`config.mk`:
```
export PLATFORM = ihp-sg13g2
export DESIGN_NAME = apb_timer_arbiter_flat
export DESIGN_NICKNAME = d
export VERILOG_FILES = /design/src/rtl/apb_timer_arbiter_pkg.sv /design/src/rtl/apb_timer_arbiter_if.sv /design/src/rtl/apb_timer_arbiter_rr.sv /design/src/rtl/apb_timer_arbiter.sv /design/src/flat_wrapper.sv
export SDC_FILE = /design/constraint.sdc
export NUM_CORES = 1
export LEC_CHECK = 0
export ABC_AREA = 1
export ABC_CLOCK_PERIOD_IN_PS = 2650
export BUFFER_PORTS_ARGS = -buffer_cell sg13g2_buf_2
export CORE_UTILIZATION = 40
export CTS_CLUSTER_SIZE = 4
export DETAILED_ROUTE_END_ITERATION = 12
export PLACE_DENSITY = 0.72
export SLEW_MARGIN = 20
export SYNTH_ARGS = -nofsm -noshare
export SYNTH_HDL_FRONTEND = slang
export SYNTH_SLANG_ARGS = --single-unit
```
`constraint.sdc`:
```
create_clock -name clk -period 2.65 [get_ports clk]
set_clock_uncertainty 0.2 [all_clocks]
set_input_delay 0.3975 -clock clk [delete_from_list [all_inputs] [get_ports clk]]
set_output_delay 0.3975 -clock clk [all_outputs]
set_load 0.05 [all_outputs]
```
`src/rtl/apb_timer_arbiter_pkg.sv`:
```
// Shared types and defaults for the two-requester APB timer arbiter.
// State encoding, latched command layout and default widths live here.
package apb_timer_arbiter_pkg;

  localparam int ADDR_WIDTH_DEF     = 12;
  localparam int DATA_WIDTH_DEF     = 32;
  localparam int TIMEOUT_CYCLES_DEF = 256;

  typedef enum logic [1:0] {
    IDLE   = 2'd0,
    SETUP  = 2'd1,
    ACCESS = 2'd2
  } state_e;

  typedef struct packed {
    logic                      write;
    logic [ADDR_WIDTH_DEF-1:0] addr;
    logic [DATA_WIDTH_DEF-1:0] wdata;
  } cmd_t;

endpackage

```
`src/rtl/apb_timer_arbiter_if.sv`:
```
// Requester command/response ports plus the APB3 master port of the arbiter.
// master = arbiter view, slave = requesters and the timer's APB slave.
interface apb_timer_arbiter_if
  import apb_timer_arbiter_pkg::*;
#(
  parameter int ADDR_WIDTH = ADDR_WIDTH_DEF,
  parameter int DATA_WIDTH = DATA_WIDTH_DEF
) ();

  logic [1:0]                 req_valid;
  logic [1:0]                 req_ready;
  logic [1:0]                 req_write;
  logic [1:0][ADDR_WIDTH-1:0] req_addr;
  logic [1:0][DATA_WIDTH-1:0] req_wdata;
  logic [1:0]                 rsp_valid;
  logic [DATA_WIDTH-1:0]      rsp_rdata;
  logic                       rsp_err;

  logic                       psel;
  logic                       penable;
  logic                       pwrite;
  logic [ADDR_WIDTH-1:0]      paddr;
  logic [DATA_WIDTH-1:0]      pwdata;
  logic [DATA_WIDTH-1:0]      prdata;
  logic                       pready;
  logic                       pslverr;

  modport master (
    input  req_valid, req_write, req_addr, req_wdata, prdata, pready, pslverr,
    output req_ready, rsp_valid, rsp_rdata, rsp_err,
           psel, penable, pwrite, paddr, pwdata
  );

  modport slave (
    output req_valid, req_write, req_addr, req_wdata, prdata, pready, pslverr,
    input  req_ready, rsp_valid, rsp_rdata, rsp_err,
           psel, penable, pwrite, paddr, pwdata
  );

endinterface

```
`src/rtl/apb_timer_arbiter_rr.sv`:
```
// Two-way round-robin picker, purely combinational.
// A lone requester always wins; on a tie the one not granted last time wins.
module apb_timer_arbiter_rr (
  input  logic [1:0] valid_i,
  input  logic       last_grant_i,
  output logic       grant_valid_o,
  output logic       grant_idx_o
);

  assign grant_valid_o = |valid_i;
  assign grant_idx_o   = (&valid_i) ? ~last_grant_i : valid_i[1];

endmodule

```
`src/rtl/apb_timer_arbiter.sv`:
```
// Round-robin arbiter + APB3 master fronting the timer's register port.
// ACCESS-phase timeout is built only with APB_TIMER_ARBITER_TIMEOUT_EN defined.
module apb_timer_arbiter
  import apb_timer_arbiter_pkg::*;
#(
  parameter int ADDR_WIDTH     = ADDR_WIDTH_DEF,
  parameter int DATA_WIDTH     = DATA_WIDTH_DEF,
  parameter int TIMEOUT_CYCLES = TIMEOUT_CYCLES_DEF
) (
  input  logic                clk,
  input  logic                reset,
  apb_timer_arbiter_if.master bus,
  output logic                timeout
);

  // The latched command is sized by the package, so the widths must agree.
  if (ADDR_WIDTH != ADDR_WIDTH_DEF || DATA_WIDTH != DATA_WIDTH_DEF ||
      TIMEOUT_CYCLES < 2 || TIMEOUT_CYCLES > 65535) begin : g_param_check
    $error("apb_timer_arbiter: unsupported parameter value");
  end

  state_e state_q;
  logic   psel_q;
  logic   penable_q;
  logic   gnt_q;
  logic   last_grant_q;
  cmd_t   cmd_q;
  cmd_t   cmd_d;

  logic   grant_valid;
  logic   grant_idx;
  logic   tmo_hit;
  logic   xfer_done;
  logic   grant_fire;

  apb_timer_arbiter_rr u_rr (
    .valid_i       (bus.req_valid),
    .last_grant_i  (last_grant_q),
    .grant_valid_o (grant_valid),
    .grant_idx_o   (grant_idx)
  );

`ifdef APB_TIMER_ARBITER_TIMEOUT_EN
  logic [15:0] tmo_cnt_q;

  always_ff @(posedge clk or posedge reset) begin
    if (reset) begin
      tmo_cnt_q <= '0;
    end else if (state_q == SETUP) begin
      tmo_cnt_q <= '0;
    end else if (state_q == ACCESS && !bus.pready) begin
      tmo_cnt_q <= tmo_cnt_q + 16'd1;
    end
  end

  assign tmo_hit = (state_q == ACCESS) && !bus.pready &&
                   (tmo_cnt_q == 16'(TIMEOUT_CYCLES - 1));
`else
  assign tmo_hit = 1'b0;
`endif

  // A completing transfer frees the bus in the same cycle for back-to-back grants.
  assign xfer_done  = (state_q == ACCESS) && (bus.pready || tmo_hit);
  assign grant_fire = grant_valid && ((state_q == IDLE) || xfer_done);

  always_comb begin
    cmd_d.write = bus.req_write[grant_idx];
    cmd_d.addr  = bus.req_addr[grant_idx];
    cmd_d.wdata = bus.req_wdata[grant_idx];
  end

  always_ff @(posedge clk or posedge reset) begin
    if (reset) begin
      state_q      <= IDLE;
      psel_q       <= 1'b0;
      penable_q    <= 1'b0;
      gnt_q        <= 1'b0;
      last_grant_q <= 1'b1;
      cmd_q        <= '0;
    end else begin
      if (grant_fire) begin
        cmd_q        <= cmd_d;
        gnt_q        <= grant_idx;
        last_grant_q <= grant_idx;
      end
      case (state_q)
        IDLE: begin
          if (grant_fire) begin
            state_q <= SETUP;
            psel_q  <= 1'b1;
          end
        end
        SETUP: begin
          state_q   <= ACCESS;
          penable_q <= 1'b1;
        end
        ACCESS: begin
          if (xfer_done) begin
            penable_q <= 1'b0;
            if (grant_fire) begin
              state_q <= SETUP;
            end else begin
              state_q <= IDLE;
              psel_q  <= 1'b0;
            end
          end
        end
        default: begin
          state_q   <= IDLE;
          psel_q    <= 1'b0;
          penable_q <= 1'b0;
        end
      endcase
    end
  end

  assign bus.psel      = psel_q;
  assign bus.penable   = penable_q;
  assign bus.pwrite    = cmd_q.write;
  assign bus.paddr     = cmd_q.addr;
  assign bus.pwdata    = cmd_q.wdata;

  assign bus.req_ready = {grant_fire & grant_idx, grant_fire & ~grant_idx};
  assign bus.rsp_valid = {xfer_done & gnt_q, xfer_done & ~gnt_q};
  assign bus.rsp_rdata = (xfer_done && bus.pready && !cmd_q.write) ? bus.prdata : '0;
  assign bus.rsp_err   = xfer_done & (tmo_hit | bus.pslverr);
  assign timeout       = tmo_hit;

endmodule

```
`src/flat_wrapper.sv`:
```
// flat-port wrapper written by rule: the top's interface ports become plain ports
module apb_timer_arbiter_flat import apb_timer_arbiter_pkg::*;
#(
  parameter int ADDR_WIDTH     = ADDR_WIDTH_DEF,
  parameter int DATA_WIDTH     = DATA_WIDTH_DEF,
  parameter int TIMEOUT_CYCLES = TIMEOUT_CYCLES_DEF
)
  (clk, reset, timeout, bus_req_valid, bus_req_write, bus_req_addr, bus_req_wdata, bus_prdata, bus_pready, bus_pslverr, bus_req_ready, bus_rsp_valid, bus_rsp_rdata, bus_rsp_err, bus_psel, bus_penable, bus_pwrite, bus_paddr, bus_pwdata);
  apb_timer_arbiter_if #(.ADDR_WIDTH(ADDR_WIDTH), .DATA_WIDTH(DATA_WIDTH)) bus_i ();
  input  logic clk;
  input  logic reset;
  output logic timeout;
  input wire logic [$bits(bus_i.req_valid)-1:0] bus_req_valid;
  input wire logic [$bits(bus_i.req_write)-1:0] bus_req_write;
  input wire logic [$bits(bus_i.req_addr)-1:0] bus_req_addr;
  input wire logic [$bits(bus_i.req_wdata)-1:0] bus_req_wdata;
  input wire logic [$bits(bus_i.prdata)-1:0] bus_prdata;
  input wire logic [$bits(bus_i.pready)-1:0] bus_pready;
  input wire logic [$bits(bus_i.pslverr)-1:0] bus_pslverr;
  output wire logic [$bits(bus_i.req_ready)-1:0] bus_req_ready;
  output wire logic [$bits(bus_i.rsp_valid)-1:0] bus_rsp_valid;
  output wire logic [$bits(bus_i.rsp_rdata)-1:0] bus_rsp_rdata;
  output wire logic [$bits(bus_i.rsp_err)-1:0] bus_rsp_err;
  output wire logic [$bits(bus_i.psel)-1:0] bus_psel;
  output wire logic [$bits(bus_i.penable)-1:0] bus_penable;
  output wire logic [$bits(bus_i.pwrite)-1:0] bus_pwrite;
  output wire logic [$bits(bus_i.paddr)-1:0] bus_paddr;
  output wire logic [$bits(bus_i.pwdata)-1:0] bus_pwdata;
  assign bus_i.req_valid = bus_req_valid;
  assign bus_i.req_write = bus_req_write;
  assign bus_i.req_addr = bus_req_addr;
  assign bus_i.req_wdata = bus_req_wdata;
  assign bus_i.prdata = bus_prdata;
  assign bus_i.pready = bus_pready;
  assign bus_i.pslverr = bus_pslverr;
  assign bus_req_ready = bus_i.req_ready;
  assign bus_rsp_valid = bus_i.rsp_valid;
  assign bus_rsp_rdata = bus_i.rsp_rdata;
  assign bus_rsp_err = bus_i.rsp_err;
  assign bus_psel = bus_i.psel;
  assign bus_penable = bus_i.penable;
  assign bus_pwrite = bus_i.pwrite;
  assign bus_paddr = bus_i.paddr;
  assign bus_pwdata = bus_i.pwdata;
  apb_timer_arbiter #(.ADDR_WIDTH(ADDR_WIDTH), .DATA_WIDTH(DATA_WIDTH), .TIMEOUT_CYCLES(TIMEOUT_CYCLES)) u_core (.clk(clk), .reset(reset), .bus(bus_i), .timeout(timeout));
endmodule
```
======== Word-level counts from Yosys, hierarchy flattened ========
Index checks and enable logic that the tools add are counted.
cells by class
  bitwise operators ....................... 10
  reductions and logical operators ........ 12
  equal/unequal tests ..................... 5
  muxes and demuxes ....................... 18
  $lt $le $gt $ge ......................... 1
operators with widths
  cell                                                                     number
  32-bit 2-to-1 mux                                                        3
  12-bit 2-to-1 mux                                                        2
  1-bit 2-to-1 mux                                                         8
  1-bit case mux with 3 select lines                                       2
  2-bit case mux with 3 select lines                                       1
  2-bit AND reduction                                                      3
  1-bit AND                                                                5
  1-bit inverter                                                           5
  1-bit logical AND                                                        4
  2-bit 2-to-1 mux                                                         2
  2-bit by 1-bit inequality test with 1-bit output, second input constant  2
  4-bit AND reduction                                                      1
  2-bit by 1-bit == test with 1-bit output, second input constant          1
  2-bit == test, second input constant                                     1
  2-bit zero test                                                          1
  1-bit by 2-bit < comparator with 1-bit output, second input constant     1
  2-bit inequality test, second input constant                             1
  2-bit OR reduction                                                       1
  1-bit zero test                                                          1
  1-bit logical OR                                                         1
storage, ports and cells
  bits in registers ....................... 51
  output and inout port bits .............. 85
  input port bits ......................... 128

======== Logic depth before layout (Yosys ltp) ========
Gate-level depths: netlist (run 1).
  depth in word-level cells ............... 7
  depth in mapped cells ................... 10

======== Hierarchy ========
From an unflattened synthesis (run 1), not the netlist that was laid out.
second synthesis, totals
  cell total of the unflattened synthesis .. 420
  area, all modules ....................... 5412.4 µm²
modules (own cells, without submodules)
  module                instances  area an instance (µm²)  sequential area each (µm²)  cells each
  apb_timer_arbiter     1          5377.9                  2498.4                      417
  apb_timer_arbiter_rr  1          34.5                    0.0                         3

======== Worst setup path before layout (run 1) ========
No wires, ideal clock.
  path kind ............................... input-to-output
  start ................................... in bus_pready
  end ..................................... out bus_rsp_rdata[10]
  cell stages on the path ................. 6
  path buffers ............................ 2
  arrival ................................. 1120 ps
  setup slack ............................. 933 ps
  cell sequence ........................... inv_1 -> nor3_2 -> nand2b_1 -> buf_2 -> buf_4 -> nor2b_1
on the way
  word-level cells in the longest chain between the ends .. 4
ends and longest elaborated chain
  element                            RTL line                  source
  start: declaration                 flat_wrapper.sv:18        input wire logic [$bits(bus_i.pready)-1:0] bus_pready;
  1-bit logical AND                  apb_timer_arbiter.sv:63   assign xfer_done = (state_q == ACCESS) && (bus.pready || tmo_hit);
  1-bit logical AND * (2 in series)  apb_timer_arbiter.sv:125  assign bus.rsp_rdata = (xfer_done && bus.pready && !cmd_q.write) ? bus.prdata : '0;
  32-bit 2-to-1 mux *                apb_timer_arbiter.sv:125
  end: declaration                   flat_wrapper.sv:22        output wire logic [$bits(bus_i.rsp_rdata)-1:0] bus_rsp_rdata;
Mark *: on every way between the ends. The rest lies on a longest branch, timed or not.

======== Worst setup path after layout (run 1) ========
  start ................................... reg u_core.state_q[1]
  end ..................................... out bus_rsp_rdata[10]
on the way
  word-level cells in the longest chain between the ends .. 5
ends and longest elaborated chain
  element                          RTL line                  source
  start: declaration               apb_timer_arbiter.sv:22   state_e state_q;
  start signal: assignment         apb_timer_arbiter.sv:74   state_q <= IDLE;
  start signal: assignment         apb_timer_arbiter.sv:89   state_q <= SETUP;
  start signal: assignment         apb_timer_arbiter.sv:94   state_q <= ACCESS;
  2-bit == test                    apb_timer_arbiter.sv:63
  1-bit logical AND                apb_timer_arbiter.sv:63
  1-bit logical AND (2 in series)  apb_timer_arbiter.sv:125
  32-bit 2-to-1 mux                apb_timer_arbiter.sv:125
Every way passes these cells.

==> flow_metrics.tcl, run 1 <==
set metrics [dict create \
    status "complete, no violations" \
    power.leakage_nw 397 \
    slowest_delay_ns 0.22 \
    tns_ns 0 \
    tap_cells 0 \
    yosysTopAreaCell "dfrbpq_1" \
    synthFlopType "dfrbpq_1" \
    yosys-top-cells-area "dfrbpq_1, nand2_1, nand3_1" \
    drt-pass1-iter-count 4 \
    root_buffer "buf_4" \
    drc 0 \
    clock.fmax_mhz 498 \
    ys_types 21 \
    cap_violations 0 \
    relSlewSlack_pct 91.0 \
    critical_path.startpoint_type "flop" \
    die_w_microns 152 \
    path_common_cell "buf_1" \
    min_period_ns 2.01 \
    core_sq_um 13200 \
    min_path_type "reg2reg" \
    drive_gt1_share_pct 34.7 \
    grt_setup_unrepaired "no" \
    cp_top_family "buffers and inverters" \
    synthCells 415 \
    synth_warnings 1 \
    initial_core_util_pct 41.4 \
    wl_microns 15200 \
    hold_violations 0 \
    post-cts-setup-buffers 0 \
    path_max_fanout 8 \
    clkSinkCount 51 \
    grt_pass1_vias 3505 \
    finalPower_mw 3.50 \
    syn2layout_area_growth_pct 37.4 \
    nets 782 \
    crit_start "u_core.state_q[1]" \
    grt_max_degree 9 \
    grt_pass1_wl_microns 22900 \
    finalSetupViolCount 0 \
    avgSynthCellArea_sq_um 13.2 \
    max_slew.worst_pin.slew_ns 0.225 \
    drt_iter0_markers 118 \
    cp_slowest_cell "dfrbpq_1" \
    clock_latency_ns 0.23 \
    post-route-util_pct 56.8 \
    grt_remaining_overflow 0 \
    post-place-cells 643 \
    drv_fanout 0 \
    fin_cells 657 \
    seq_area_frac_synth_pct 45.7 \
    synthesis.nets 543 \
    clkTransAtPathRegs_ns 0.05 \
    critPathKind "reg2out" \
    synth_top_area_share_pct 45.7 \
    p_per_area_nw_per_um2 466 \
    cts_resized 0 \
    rows 30 \
    ant_nets 0 \
    cts_tree "done" \
    clock_path_buffers 2 \
    avgViaCountPerCell 4.87 \
    die_area_sq_um 23100 \
    diodes 0 \
    cts_hold_buf 0 \
    die_h_microns 152 \
    min-delay-start "u_core.last_grant_q" \
    dpl.hpwl_microns 13300 \
    worstReg2RegStart "u_core.state_q[1]" \
    place_congestion 0.620 \
    wl_per_cell_microns 23.1 \
    grt_usage_pct 8.72 \
    crit_buf_inv 4 \
    wl_metal2_microns 7310 \
    metal3WireLength_microns 7640 \
    peakVddDrop_mv 15.5 \
    dr_wl_metal4_microns 233 \
    end_kind "output pin" \
    grt_antenna_before_repair 0 \
    ios 213 \
    netlist_area_sq_um 5470 \
    post-route-period-util_pct 75.8 \
    arrival_ns 1.41 \
    port_buffers 211 \
    cts_made_buffers 9 \
    vias 3202 \
    synth_seq_cells 51 \
    required_ns 2.05 \
    htree_levels 3 \
    top_layer "Metal4" \
    drv_slew 0 \
    crit_chain "inv_1 > nor3_2 > nand2b_1 > buf_1 > buf_1 > nor2b_1 > buf_2" \
]
==> synth_stat cells, types with 3 or more instances <==
| cell | n |
|---|---|
| a21oi_1 | 5 |
| buf_1 | 10 |
| buf_2 | 8 |
| buf_4 | 5 |
| buf_8 | 6 |
| dfrbpq_1 | 51 |
| inv_1 | 7 |
| nand2_1 | 228 |
| nand2_2 | 3 |
| nand3_1 | 46 |
| nor2_1 | 4 |
| nor2b_1 | 33 |
==> state kept, by name, summed over array words and instances, names as in the netlist <==
register / count
u_core.bus.paddr: 12
u_core.bus.pwrite: 1
u_core.last_grant_q: 1
u_core.bus.pwdata: 32
u_core.bus.penable: 1
u_core.state_q: 2
u_core.bus.psel: 1
u_core.gnt_q: 1
==> logic make-up (layout without fill, tap and decap cells) <==
logic type,count (synthesis),count (layout),share of synthesized area [%]
AND/OR/NAND/NOR,318,318,45.3
flip-flops,51,51,45.7
buffers and inverters,38,280,7.60
AO/OA/AOI/OAI,7,7,1.26
other,1,1,0.133
==> final timing paths <==
check	to	cells past startpoint	slack (ns)
max	bus_rsp_rdata[10]	7	0.64
min	u_core.last_grant_q	2	0.09
max reg2reg	u_core.bus.pwdata[6]	7	1.25
min reg2reg	u_core.last_grant_q	2	0.09
max in group asynchronous	u_core.bus.pwdata[18]	4	1.48
min in group asynchronous	u_core.bus.pwdata[10]	2	0.28
==> metrics by stage <==
stage | hold WS [ns] | instance area [sq um] | worst slack [ns]
finish | 0.0944 | 7520 | 0.640
global route | 0.110 | 7520 | 0.467
CTS | 0.0973 | 7520 | 0.620
detailed placement | 0.0834 | 7360 | 0.667
global placement | 0.0811 | 7360 | 0.742
floorplan | 0.0743 | 5470 | 0.933
==> cell usage in the layout (no fill, tap or decap), types with 3 or more instances in the layout <==
cell and count:
inv_1 12, dfrbpq_1 51, nor2b_1 33, nand2_2 3, buf_1 46, nor2_1 4, nand2_1 228, buf_4 9
buf_2 211, nand3_1 46, a21oi_1 5
==> routing by layer <==
layer / up-vias / GRT usage, %
Metal1: 1800 / -
Metal2: 1352 / 19.8
Metal3: 50 / 15.5
Metal4: 0 / 0
Metal5: - / 0
==> tightest hold or removal path, stage by stage, from the launching register on <==
cell,delay (ns)
dfrbpq_1,0.18
inv_2,0.04
a21oi_1,0.05
==> power by group <==
part / switching [mW] / total (mW) / internal, mW
Sequential: 0.116 / 1.64 / 1.53
Combinational: 1.11 / 1.57 / 0.457
Clock: 0.163 / 0.294 / 0.131
Total: 1.39 / 3.50 / 2.11
==> layout make-up <==
| class | instances | area [sq um] |
|---|---|---|
| fillers | 791 | 5710 |
| tie cells | 1 | 7.26 |
| clock buffers | 9 | 131 |
| multi-input cells | 325 | 2550 |
| repair buffers | 257 | 2250 |
| inverters | 9 | 56.2 |
| clock inverters | 5 | 27.2 |
| flip-flops and latches | 51 | 2500 |
No activity file was read; power rests on OpenSTA's default activity.
==> run 2, diff against run 1 <==
--- a/config.mk
+++ b/config.mk
@@ -6,12 +6,12 @@
 export NUM_CORES = 1
 export LEC_CHECK = 0
 export ABC_AREA = 1
-export ABC_CLOCK_PERIOD_IN_PS = 2650
+export ABC_CLOCK_PERIOD_IN_PS = 1700
 export BUFFER_PORTS_ARGS = -buffer_cell sg13g2_buf_2
 export CORE_UTILIZATION = 40
 export CTS_CLUSTER_SIZE = 4
 export DETAILED_ROUTE_END_ITERATION = 12
-export PLACE_DENSITY = 0.72
+export PLACE_DENSITY = 0.75
 export SLEW_MARGIN = 20
 export SYNTH_ARGS = -nofsm -noshare
 export SYNTH_HDL_FRONTEND = slang
==> constraint.sdc (replaced) <==
create_clock -name clk -period 1.7 [get_ports clk]
set_clock_uncertainty 0.2 [all_clocks]
set_input_delay 0.255 -clock clk [delete_from_list [all_inputs] [get_ports clk]]
set_output_delay 0.255 -clock clk [all_outputs]
set_load 0.05 [all_outputs]
==> run 2 against run 1 <==
Compared with the run above: setup slack worse by 0.53 ns; combinational power up 63%; first-iteration DRC count unchanged; register-to-register slack worse by 0.84 ns; sequential cell count unchanged; routed wire length up 6.3%; via count up 2.2%; clock power up 56%; non-clock buffer count up 9; global-route usage up 0.39 points; largest cell class unchanged.
==> flow_metrics.tcl, run 2 (synthesized netlist as in run 1, its figures left out) <==
set metrics [dict create \
    drive_gt1_share_pct 38.0 \
    min-delay-start "bus_req_addr[5]" \
    rows 30 \
    wl_per_cell_microns 24.2 \
    power.leakage_nw 382 \
    crit_chain "inv_2 > nor3_2 > nand2b_1 > buf_4 > buf_2 > buf_8 > nor2b_2 > buf_8" \
    drt_iter0_markers 118 \
    critPathKind "reg2out" \
    drv_slew 0 \
    end_kind "output pin" \
    grt_antenna_before_repair 0 \
    grt_setup_unrepaired "no" \
    wl_metal2_microns 8170 \
    rr_worst_depth 9 \
    min_to "u_core.bus.paddr[5]" \
    arrival_ns 1.13 \
    syn2layout_area_growth_pct 42.5 \
    avgViaCountPerCell 4.91 \
    cts_hold_buf 0 \
    status "complete, no violations" \
    cts_made_buffers 9 \
    path_max_fanout 8 \
    clkTransAtPathRegs_ns 0.05 \
    die_area_sq_um 23100 \
    dpl.hpwl_microns 13800 \
    cap_violations 0 \
    relSlewSlack_pct 91.6 \
    vias 3271 \
    largest_reg_flops 32 \
    grt_pass1_wl_microns 23700 \
    hold_depth 5 \
    max_slew.worst_pin.slew_ns 0.211 \
    grt_max_degree 9 \
    post-route-period-util_pct 93.5 \
    crit_buf_inv 5 \
    diodes 0 \
    port_buffers 211 \
    ios 213 \
    tns_ns 0 \
    multi_input_area_sq_um 2580 \
    critical_path.startpoint_type "flop" \
    core_sq_um 13200 \
    min_path_type "in2reg" \
    post-place-cells 650 \
    final_cell_area_sq_um 7790 \
    die_h_microns 152 \
    placed_area_sq_um 7440 \
    cp_top_family "buffers and inverters" \
    nets 791 \
    initial_core_util_pct 41.4 \
    worstReg2RegStart "u_core.last_grant_q" \
    clock.fmax_mhz 629 \
    layout_commonest_cell "nand2_1" \
    hold_violations 0 \
    dr_wl_metal4_microns 121 \
    htree_levels 3 \
    finalSetupViolCount 0 \
    peakVddDrop_mv 8.66 \
    slowest_delay_ns 0.19 \
    place_congestion 0.621 \
    root_buffer "buf_4" \
    tap_cells 0 \
    final_cell_mix "nand2_1, buf_2, dfrbpq_1, nand3_1, buf_1" \
    path_common_cell "buf_8" \
    fin_cells 666 \
    clkSinkCount 51 \
    cts_tree "done" \
    register_area_sq_um 2500 \
    fillers 791 \
    grt_usage_pct 9.10 \
    grt_remaining_overflow 0 \
    cp_slowest_cell "dfrbpq_2" \
    drv_fanout 0 \
    grt_pass1_vias 3416 \
    rrSetupSlack_ns 0.41 \
    min_period_ns 1.59 \
    ant_nets 0 \
    clock_latency_ns 0.23 \
    drt-pass1-iter-count 4 \
    p_per_area_nw_per_um2 715 \
    wl_microns 16100 \
    clock_path_buffers 2 \
    drc 0 \
    die_w_microns 152 \
    metal3WireLength_microns 7850 \
    r2r-end "u_core.bus.pwdata[9]" \
    required_ns 1.24 \
]
## run 2: changes by cell type in the layout (fill, tap and decap cells not counted), sizes merged
cell / delta
buf: +9
## run 2: worst max path at each step
stage	slack (ns)	cells past startpoint	end	from
6_report	0.11	8	bus_rsp_rdata[28]	u_core.state_q[1]
4_1_cts	0.008	8	bus_rsp_rdata[12]	u_core.state_q[1]
3_3_place_gp	0.17	8	bus_rsp_rdata[11]	bus_pready
5_1_grt	0.004	8	bus_rsp_rdata[29]	u_core.state_q[1]
3_5_place_dp	0.01	9	bus_rsp_rdata[20]	bus_pready
2_1_floorplan	0.14	1	u_core.bus.paddr[0]	reset
## run 2: power by group
part / internal, mW / total (mW) / switching (mW)
registers: 2.38 / 2.56 / 0.179
clock network: 0.204 / 0.458 / 0.254
logic: 0.783 / 2.56 / 1.77
## run 2: worst min-delay path, delay by kind of cell
family / cells / cell delay (ns)
simple gates: 4 / 0.15
buf+inv: 1 / 0.06
## run 2: metrics by stage
step	hold slack [ns]	utilization [%]	power (mW)	setup slack, ns
6_report	0.0622	58.9	5.58	0.110
3_3_place_gp	0.0789	56.2	5.05	0.173
4_1_cts	0.0495	58.3	5.59	0.00849
3_5_place_dp	0.0817	56.2	5.11	0.0122
5_1_grt	0.0429	58.9	5.87	0.00399
2_1_floorplan	0.0743	-	4.30	0.145
## run 2: routing by layer
metal   part of all wire [%]  vias up  global-route usage (%)
Metal3                    49       31                    15.9
Metal4                  0.75        0                       0
Metal1                     -     1817                       -
Metal5                     0        -                       0
Metal2                    51     1423                    21.0
## run 2: area by class of cell
| type | count | share of cell area [%] |
|---|---|---|
| multi-input cells | 325 | 33.1 |
| flip-flops and latches | 51 | 32.1 |
| repair buffers | 266 | 32.0 |
| clock buffers | 9 | 1.68 |
| inverters | 9 | 0.745 |
| clock inverters | 5 | 0.349 |
| tie cells | 1 | 0.0931 |
## run 2: timing repair
| item | 4_1_cts | 5_1_grt |
|---|---|---|
| endpoints found under the setup margin | 19 | 16 |
| cloned | 0 | 0 |
| gates resized for setup | 20 | 15 |
| pin swaps | 1 | 1 |
| setup buffers | 1 | 1 |
==> run 3, diff against run 2 <==
--- a/config.mk
+++ b/config.mk
@@ -9,6 +9,7 @@
 export ABC_CLOCK_PERIOD_IN_PS = 1700
 export BUFFER_PORTS_ARGS = -buffer_cell sg13g2_buf_2
 export CORE_UTILIZATION = 40
+export CTS_BUF_LIST = sg13g2_buf_8
 export CTS_CLUSTER_SIZE = 4
 export DETAILED_ROUTE_END_ITERATION = 12
 export PLACE_DENSITY = 0.75
==> run 3 against run 2 <==
Compared with the run above: sequential share of layout area is 0.051 points higher; largest power group unchanged; critical endpoint is now bus_rsp_rdata[27]; clock-buffer cell count stayed put; core utilization is 0.14 points lower; sequential cell count stayed put.
==> flow_metrics.tcl, run 3 (synthesized netlist as in run 1, its figures left out) <==
set metrics [dict create \
    status "complete, no violations" \
    tns_ns 0 \
    clkTransAtPathRegs_ns 0.03 \
    vias 3273 \
    register_area_sq_um 2500 \
    hold_depth 2 \
    r2r-end "u_core.bus.pwdata[9]" \
    min_path_type "reg2reg" \
    grt_pass1_vias 3424 \
    place_congestion 0.621 \
    p_int_mw 3.55 \
    path_max_fanout 8 \
    p_per_area_nw_per_um2 743 \
    avgViaCountPerCell 4.92 \
    dpl.hpwl_microns 13800 \
    final_cell_mix "nand2_1, buf_2, dfrbpq_1, nand3_1, buf_1" \
    critPathKind "reg2out" \
    rr_worst_depth 9 \
    p_clk_share_pct 11.8 \
    ant_nets 0 \
    fillers 797 \
    min_to "u_core.last_grant_q" \
    drv_slew 0 \
    nets 790 \
    wl_microns 16000 \
    max_slew.worst_pin.slew_ns 0.208 \
    finalPower_mw 5.77 \
    critical_path.startpoint_type "flop" \
    multi_input_area_sq_um 2560 \
    cts_made_buffers 9 \
    min_period_ns 1.61 \
    syn2layout_area_growth_pct 42.2 \
    die_h_microns 152 \
    whs_ns 0.0887 \
    grt_antenna_before_repair 0 \
    drc 0 \
    grt_max_degree 9 \
    post-route-period-util_pct 94.7 \
    arrival_ns 1.15 \
    ios 213 \
    wl_per_cell_microns 24.1 \
    cts_hold_buf 0 \
    die_area_sq_um 23100 \
    rrSetupSlack_ns 0.42 \
    switching_share_pct 38.6 \
    grt_pass1_wl_microns 23600 \
    grt_usage_pct 9.07 \
    drive_gt1_share_pct 37.0 \
    relSlewSlack_pct 91.7 \
    end_kind "output pin" \
    diodes 0 \
    required_ns 1.24 \
    hold_violations 0 \
    post-place-ws_ns 0.0122 \
    setup_ws_ns 0.0908 \
    power.leakage_nw 382 \
    clkSinkCount 51 \
    tap_cells 0 \
    initial_core_util_pct 41.4 \
    clock.fmax_mhz 621 \
    seq_power_share_pct 44.6 \
    layout_commonest_cell "nand2_1" \
    htree_levels 3 \
    post-route-util_pct 58.8 \
    root_buffer "buf_8" \
    drv_fanout 0 \
    drt_iter0_markers 120 \
    drt-pass1-iter-count 4 \
    port_buffers 211 \
    core_sq_um 13200 \
    cts_tree "done" \
    combPwrFrac_pct 43.6 \
    clock_path_buffers 2 \
    grt_remaining_overflow 0 \
    min-delay-start "u_core.last_grant_q" \
    worstReg2RegStart "u_core.last_grant_q" \
    cap_violations 0 \
    p_switching_mw 2.23 \
    peakVddDrop_mv 9.56 \
    rows 30 \
    die_w_microns 152 \
    finalSetupViolCount 0 \
    clock_latency_ns 0.17 \
    largest_reg_flops 32 \
]
[run 3: worst max path at each step]
stage,end,slack [ns],depth (start not counted),startpoint
global placement,bus_rsp_rdata[11],0.17,8,bus_pready
global route,bus_rsp_rdata[27],-0.002,6,u_core.state_q[0]
detailed placement,bus_rsp_rdata[20],0.01,9,bus_pready
CTS,bus_rsp_rdata[29],0.01,8,u_core.state_q[1]
finish,bus_rsp_rdata[27],0.09,6,u_core.state_q[0]
floorplan,u_core.bus.paddr[0],0.14,1,reset
[run 3: timing repair]
action | in CTS | in global routing
gates resized for setup | 10 | 9
setup endpoints to repair | 16 | 16
setup buffers | 1 | 0
pin swaps | 1 | 0
cloned | 0 | 0
[run 3: per-layer routing]
metal | part of all wire, % | track usage (%) | up-vias | wire length (microns)
Metal5 | 0 | 0 | - | 0
Metal4 | 1.1 | 0 | 0 | 172
Metal1 | - | - | 1815 | -
Metal2 | 50 | 21.2 | 1414 | 8090
Metal3 | 48 | 15.7 | 44 | 7770
[run 3: cell type report]
class                   count  share of cell area [%]
multi-input cells         325                    32.9
flip-flops and latches     51                    32.2
repair buffers            265                    31.0
clock buffers               9                    2.73
inverters                   9                   0.747
clock inverters             5                   0.350
tie cells                   1                  0.0933
[run 3: worst max-delay path, stage by stage, from the launching register on]
cell and delay (ns):
dfrbpq_1 0.22, nor3_2 0.13, nand2b_1 0.09, buf_2 0.12
buf_1 0.15, nor2b_1 0.10, buf_2 0.17
[run 3: power groups by stage]
| stage | Sequential [mW] | Clock (mW) | Combinational (mW) |
|---|---|---|---|
| after CTS | 2.58 | 0.700 | 2.53 |
| after floorplan | 3.39 | 0 | 0.913 |
| after detailed placement | 2.59 | 0 | 2.52 |
| final | 2.57 | 0.682 | 2.52 |
| after global placement | 2.57 | 0 | 2.47 |
| after global routing | 2.62 | 0.743 | 2.71 |
[run 3: stage by stage]
stage                     std cells  cell area, sq um
after floorplan                 415              5470
after global placement          649              7430
after detailed placement        650              7440
after CTS                       665              7730
after global routing            665              7780
final                           665              7780
